--- config.mk ---
export PLATFORM = ihp-sg13g2
export DESIGN_NAME = buzzer_arbiter
export DESIGN_NICKNAME = d
export VERILOG_FILES = /design/src/rtl/buzzer_arbiter.sv
export SDC_FILE = /design/constraint.sdc
export NUM_CORES = 1
export LEC_CHECK = 0
export BUFFER_PORTS_ARGS = -buffer_cell sg13g2_buf_1
export CAP_MARGIN = 10
export CELL_PAD_IN_SITES_DETAIL_PLACEMENT = 0
export CELL_PAD_IN_SITES_GLOBAL_PLACEMENT = 1
export CORE_ASPECT_RATIO = 0.9
export CORE_MARGIN = 22
export CORE_UTILIZATION = 44
export CTS_BUF_LIST = sg13g2_buf_2
export CTS_CLUSTER_SIZE = 7
export DETAILED_ROUTE_END_ITERATION = 10
export PLACE_DENSITY_LB_ADDON = 0.1
export SLEW_MARGIN = 20
export SYNTH_ARGS = -nofsm -noshare
export SYNTH_HDL_FRONTEND = slang
export SYNTH_SLANG_ARGS = --single-unit
--- constraint.sdc ---
create_clock -name sys_CLK -period 1.5 [get_ports sys_CLK]
set_input_delay 0.225 -clock sys_CLK [delete_from_list [all_inputs] [get_ports sys_CLK]]
set_output_delay 0.225 -clock sys_CLK [all_outputs]
set_load 0.02 [all_outputs]
--- src/rtl/buzzer_arbiter.sv ---
// buzzer_arbiter: shares one buzzer tone generator among the key beep, the
// hourly chime and the alarm melody. Requests are latched, granted by fixed
// priority (alarm > chime > beep), and each owner's note sequence is stepped
// once per beat. All outputs are registered.
//
// Optional feature macro: BUZZ_ARB_GAP_EN
//   defined   : the last GAP_CYCLES cycles of every beat are silent (GAP
//               state), so repeated equal notes are articulated.
//   undefined : notes play legato and note_valid stays high across beats.
module buzzer_arbiter #(
    parameter int BEAT_DIV   = 25_000_000,
    parameter int GAP_CYCLES = 2_500_000
) (
    input  logic       sys_CLK,
    input  logic       rst_n,
    input  logic       beep_req,
    input  logic       chime_req,
    input  logic       alarm_req,
    input  logic       alarm_stop,
    output logic [4:0] note,
    output logic       note_valid,
    output logic [1:0] grant,
    output logic       busy,
    output logic       done
);

    localparam int CNT_W = (BEAT_DIV > 1) ? $clog2(BEAT_DIV) : 1;
    localparam logic [CNT_W-1:0] BEAT_LAST = CNT_W'(BEAT_DIV - 1);
    localparam logic [CNT_W-1:0] GAP_START = CNT_W'(BEAT_DIV - GAP_CYCLES);

`ifdef BUZZ_ARB_GAP_EN
    localparam bit GAP_EN = 1'b1;
`else
    localparam bit GAP_EN = 1'b0;
`endif

    localparam logic [1:0] ST_IDLE = 2'd0;
    localparam logic [1:0] ST_PLAY = 2'd1;
    localparam logic [1:0] ST_GAP  = 2'd2;

    // Owner codes double as priority: a larger code outranks a smaller one.
    localparam logic [1:0] OWN_NONE  = 2'b00;
    localparam logic [1:0] OWN_BEEP  = 2'b01;
    localparam logic [1:0] OWN_CHIME = 2'b10;
    localparam logic [1:0] OWN_ALARM = 2'b11;

    // Note table: one entry per beat for each source.
    function automatic logic [4:0] seq_note(input logic [1:0] own, input logic [2:0] step);
        logic [4:0] n;
        case (own)
            OWN_BEEP:  n = 5'd15;
            OWN_CHIME: begin
                case (step[1:0])
                    2'd0:    n = 5'd8;
                    2'd1:    n = 5'd10;
                    2'd2:    n = 5'd12;
                    default: n = 5'd15;
                endcase
            end
            OWN_ALARM: begin
                case (step)
                    3'd0:    n = 5'd12;
                    3'd1:    n = 5'd12;
                    3'd2:    n = 5'd0;
                    3'd3:    n = 5'd12;
                    3'd4:    n = 5'd12;
                    3'd5:    n = 5'd0;
                    3'd6:    n = 5'd15;
                    default: n = 5'd0;
                endcase
            end
            default:   n = 5'd0;
        endcase
        return n;
    endfunction

    logic [1:0]       state_r, state_s;
    logic [1:0]       grant_r, grant_s;
    logic [2:0]       step_r, step_s;
    logic [CNT_W-1:0] cnt_r, cnt_s;
    logic             beep_pend_r, beep_pend_s;
    logic             chime_pend_r, chime_pend_s;
    logic             alarm_block_r, alarm_block_s;
    logic [4:0]       note_r, note_s;
    logic             note_valid_r, note_valid_s;
    logic             busy_r, done_r, done_s;

    logic             beep_want_s, chime_want_s, alarm_want_s;
    logic [1:0]       winner_s;
    logic             tick_s, stop_s, last_step_s, take_s;

    // Request qualification and fixed-priority winner; an owner's own pulses are dropped.
    always_comb begin
        beep_want_s  = beep_pend_r  | (beep_req  & (grant_r != OWN_BEEP));
        chime_want_s = chime_pend_r | (chime_req & (grant_r != OWN_CHIME));
        alarm_want_s = alarm_req & ~alarm_block_r;
        if (alarm_want_s) begin
            winner_s = OWN_ALARM;
        end else if (chime_want_s) begin
            winner_s = OWN_CHIME;
        end else if (beep_want_s) begin
            winner_s = OWN_BEEP;
        end else begin
            winner_s = OWN_NONE;
        end
    end

    // Beat tick, alarm stop and end-of-sequence detection for the current owner.
    always_comb begin
        tick_s = (state_r != ST_IDLE) && (cnt_r == BEAT_LAST);
        stop_s = alarm_stop && (grant_r == OWN_ALARM);
        case (grant_r)
            OWN_BEEP:  last_step_s = (step_r == 3'd0);
            OWN_CHIME: last_step_s = (step_r == 3'd3);
            OWN_ALARM: last_step_s = ~alarm_req;
            default:   last_step_s = 1'b1;
        endcase
    end

    // A stopped alarm stays locked out until alarm_req has been seen low.
    always_comb begin
        if (stop_s) begin
            alarm_block_s = 1'b1;
        end else if (!alarm_req) begin
            alarm_block_s = 1'b0;
        end else begin
            alarm_block_s = alarm_block_r;
        end
    end

    // Sequencer: grant, beat counting, stepping, completion and preemption at ticks.
    always_comb begin
        state_s      = state_r;
        grant_s      = grant_r;
        step_s       = step_r;
        cnt_s        = cnt_r;
        done_s       = 1'b0;
        take_s       = 1'b0;
        beep_pend_s  = beep_want_s;
        chime_pend_s = chime_want_s;
        case (state_r)
            ST_IDLE: begin
                take_s = (winner_s != OWN_NONE);
            end
            ST_PLAY, ST_GAP: begin
                if (stop_s) begin
                    state_s = ST_IDLE;
                    grant_s = OWN_NONE;
                    step_s  = 3'd0;
                    cnt_s   = '0;
                end else if (tick_s) begin
                    if (last_step_s) begin
                        done_s = 1'b1;
                        if (winner_s != OWN_NONE) begin
                            take_s = 1'b1;
                        end else begin
                            state_s = ST_IDLE;
                            grant_s = OWN_NONE;
                            step_s  = 3'd0;
                            cnt_s   = '0;
                        end
                    end else if (winner_s > grant_r) begin
                        // Preempted owner is simply dropped: no done, nothing re-queued.
                        take_s = 1'b1;
                    end else begin
                        step_s = step_r + 3'd1;
                        cnt_s  = '0;
                    end
                end else begin
                    cnt_s = cnt_r + CNT_W'(1);
                end
            end
            default: begin
                state_s = ST_IDLE;
                grant_s = OWN_NONE;
                step_s  = 3'd0;
                cnt_s   = '0;
            end
        endcase

        if (take_s) begin
            state_s      = ST_PLAY;
            grant_s      = winner_s;
            step_s       = 3'd0;
            cnt_s        = '0;
            beep_pend_s  = beep_want_s  & (winner_s != OWN_BEEP);
            chime_pend_s = chime_want_s & (winner_s != OWN_CHIME);
        end else begin
            beep_pend_s  = beep_want_s;
            chime_pend_s = chime_want_s;
        end

        // Tail of each beat is silent when the gap feature is built in.
        if (state_s == ST_IDLE) begin
            state_s = ST_IDLE;
        end else if (GAP_EN && (cnt_s >= GAP_START)) begin
            state_s = ST_GAP;
        end else begin
            state_s = ST_PLAY;
        end
    end

    // Output decode from the next state so the registered note lines up with the grant.
    always_comb begin
        if (state_s == ST_PLAY) begin
            note_s = seq_note(grant_s, step_s);
        end else begin
            note_s = 5'd0;
        end
        note_valid_s = (note_s != 5'd0);
    end

    // State and output registers; reset forces silence and clears all pending work.
    always_ff @(posedge sys_CLK or negedge rst_n) begin
        if (!rst_n) begin
            state_r       <= ST_IDLE;
            grant_r       <= OWN_NONE;
            step_r        <= 3'd0;
            cnt_r         <= '0;
            beep_pend_r   <= 1'b0;
            chime_pend_r  <= 1'b0;
            alarm_block_r <= 1'b0;
            note_r        <= 5'd0;
            note_valid_r  <= 1'b0;
            busy_r        <= 1'b0;
            done_r        <= 1'b0;
        end else begin
            state_r       <= state_s;
            grant_r       <= grant_s;
            step_r        <= step_s;
            cnt_r         <= cnt_s;
            beep_pend_r   <= beep_pend_s;
            chime_pend_r  <= chime_pend_s;
            alarm_block_r <= alarm_block_s;
            note_r        <= note_s;
            note_valid_r  <= note_valid_s;
            busy_r        <= (grant_s != OWN_NONE);
            done_r        <= done_s;
        end
    end

    assign note       = note_r;
    assign note_valid = note_valid_r;
    assign grant      = grant_r;
    assign busy       = busy_r;
    assign done       = done_r;

endmodule
==> metrics <==
status finished, violations left; violated checks setup timing; final core occ 0.554; period utilization 1.05; largest family of logic cells by synthesized area simple AND/OR/NAND/NOR gates; final setup vio count 4; hold buffers post-CTS 0; gpl congestion 0.479; crit-path max FO 5; leak pwr 0.275 µW; pwr dens 369 nW/µm²; Skew-Pair Late Insertion Delay 270 ps; clock transition at the registers of the reported paths 70 ps; final-layout worst hold slack 275 ps; DR WL/cell 19.6 µm; commonest non-fill, non-tap cell in the layout buf_1; most frequent cells in the layout buf_1, dfrbpq_1, o21ai_1; post-synthesis mux area share 0; initial DRC count 68; max_cap viols 0; synthesized netlist net count 274; synthesized area per cell 15.5 µm²; slew margin rel. 0.914; Placeable Area 9280 µm²; max-fanout violation count 0; antenna-violating nets left 0; CTS tree done; Setup CP Type reg -> reg; post-synthesis sequential area ratio 0.473; Tap Count 0; Top FF cell, synth dfrbpq_1; crit path time final 1570 ps; Vias 2182; Ports 16; placed wire-length estimate 5.92 mm; CTS Sinks 40; synthesis-stage register bit count 40; area grow syn2layout 24.0%; fmax 0.636 GHz; CP Capture Type flip-flop; Post-DP Area 4810 µm²; vias in the first global route 2297; Layout Skew 16.5 ps; worst path setup slack after routing -72.5 ps; compound-cell area share of the yosys netlist 0.174; Die H 136 µm; Required @ worst endpoint 1640 ps; Slew @ Worst Pin 215 ps; Pins Over Slew Limit 0; largest net degree at the start of global routing 9; Cell variety after synth 37; NumNets Final 393; first-pass detailed-route iteration total 4; gr usage total 0.0566; post-route cell area 5140 µm²; final WL 7.68 mm; Setup crit start kind flip-flop; final hold viol count 0; pre-CTS setup slack -113 ps; chip width 146 µm; fraction of layout cells with a size suffix above 1 0.135; global-route wire length before repair 12.8 mm; initial core utilization 0.447; worst vdd ir 5280 µV; Rows 24; total CTS buffers 9; Mapped Area 4150 µm²; Via-to-Cell Ratio 5.57; Clock Path Buffers 2; # diodes 0; antenna violations before repair 0; # port buffers 14; Data arrival, critical path 1710 ps; GR Overflow Total 0; Hold WC Path Type in -> async; XOR/XNOR Fraction of Synth Area 0.0385; simple-gate share of the synthesized area 0.260; synth warn 1; CTS root buf buf_2; Die Area 19900 µm²; H-tree Lvls 3; Post-Syn Instances 268; RSZ-0062 raised after global routing true; # DRC 0
## routing by layer
layer   wire length [µm]  global-route usage  vias up
Metal1                 -                   -     1211
Metal2              3970               0.139      948
Metal3              3630              0.0941       23
Metal4                72                   0        0
Metal5                 0                   0        -
## power by group
part,switching [µW],internal (µW)
sequential,0.709,1400
clock,249,207
combinational,26.5,13.5
## state kept, by name, indices dropped and copies added (netlist names)
signal / cells
step_r: 3
chime_pend_r: 1
alarm_block_r: 1
state_r: 1
note: 3
done: 1
note_valid: 1
cnt_r: 25
grant: 2
busy: 1
beep_pend_r: 1
## final cells by class
cell class	count	area [µm²]
Clock buffer	16	145
Fill cell	551	4130
Inverter	16	96.2
Multi-Input combinational cell	199	2020
Sequential cell	40	1970
Tie cell	1	7.26
Timing Repair Buffer	120	911
## final timing paths
| path | from | end | slack (ps) | cells past startpoint |
|---|---|---|---|---|
| hold reg to reg | cnt_r[24]$_DFFE_PN0P_ | cnt_r[24]$_DFFE_PN0P_ | 330 | 2 |
| hold / removal | rst_n | cnt_r[1]$_DFFE_PN0P_ | 270 | 1 |
| min in group sys_CLK | beep_req | beep_pend_r$_DFF_PN0_ | 280 | 4 |
| setup / recovery | cnt_r[19]$_DFFE_PN0P_ | note[0]$_DFF_PN0_ | -70 | 9 |
| setup reg to reg | cnt_r[19]$_DFFE_PN0P_ | note[0]$_DFF_PN0_ | -70 | 9 |
| max in group asynchronous | rst_n | grant[0]$_DFF_PN0_ | 810 | 3 |
## synth_stat cells (3+ instances only)
library cell / count / share of area
buf_2: 3 / 0.0066
xnor2_1: 6 / 0.021
inv_1: 14 / 0.018
nand2b_1: 6 / 0.013
dfrbpq_1: 40 / 0.47
buf_1: 6 / 0.011
a21o_1: 6 / 0.018
xor2_1: 5 / 0.018
and2_1: 5 / 0.011
a22oi_1: 5 / 0.013
or2_1: 5 / 0.011
a21oi_1: 24 / 0.053
and3_1: 3 / 0.0092
o21ai_1: 30 / 0.066
nand4_1: 4 / 0.011
nor4_2: 3 / 0.016
or4_1: 4 / 0.014
nor2_1: 26 / 0.046
nand3_1: 13 / 0.028
a221oi_1: 4 / 0.014
nor4_1: 5 / 0.013
nand2_1: 30 / 0.053
nor3_1: 3 / 0.0066
## metrics by stage
step	std cells	total power [µW]	setup TNS [ps]
floorplan	268	1440	0
global placement	364	1470	-351
detailed placement	364	1470	-316
CTS	390	1910	-325
global route	392	1950	-1090
finish	392	1900	-243
## cell families after synthesis
| family | Yosys count |
|---|---|
| flops | 40 |
| xor+xnor | 11 |
| simple gates | 116 |
| buf+inv | 28 |
| compound gates | 72 |
| other cells | 1 |
## worst max-delay path: stages (launching register included)
cell	delay, ps
dfrbpq_1	200
nand3_1	120
nor4_2	220
buf_2	130
and3_2	170
nand2_1	90
o21ai_1	110
a21o_2	180
nand4_1	140
a21oi_1	100
## what timing repair did
action	CTS	global route
endpoints found under the hold margin	0	0
pin swaps	16	17
setup endpoints to repair	6	29
resized for setup	7	16
setup buffers	10	7
gates cloned	0	0
Power figures use the tool's default switching activity.
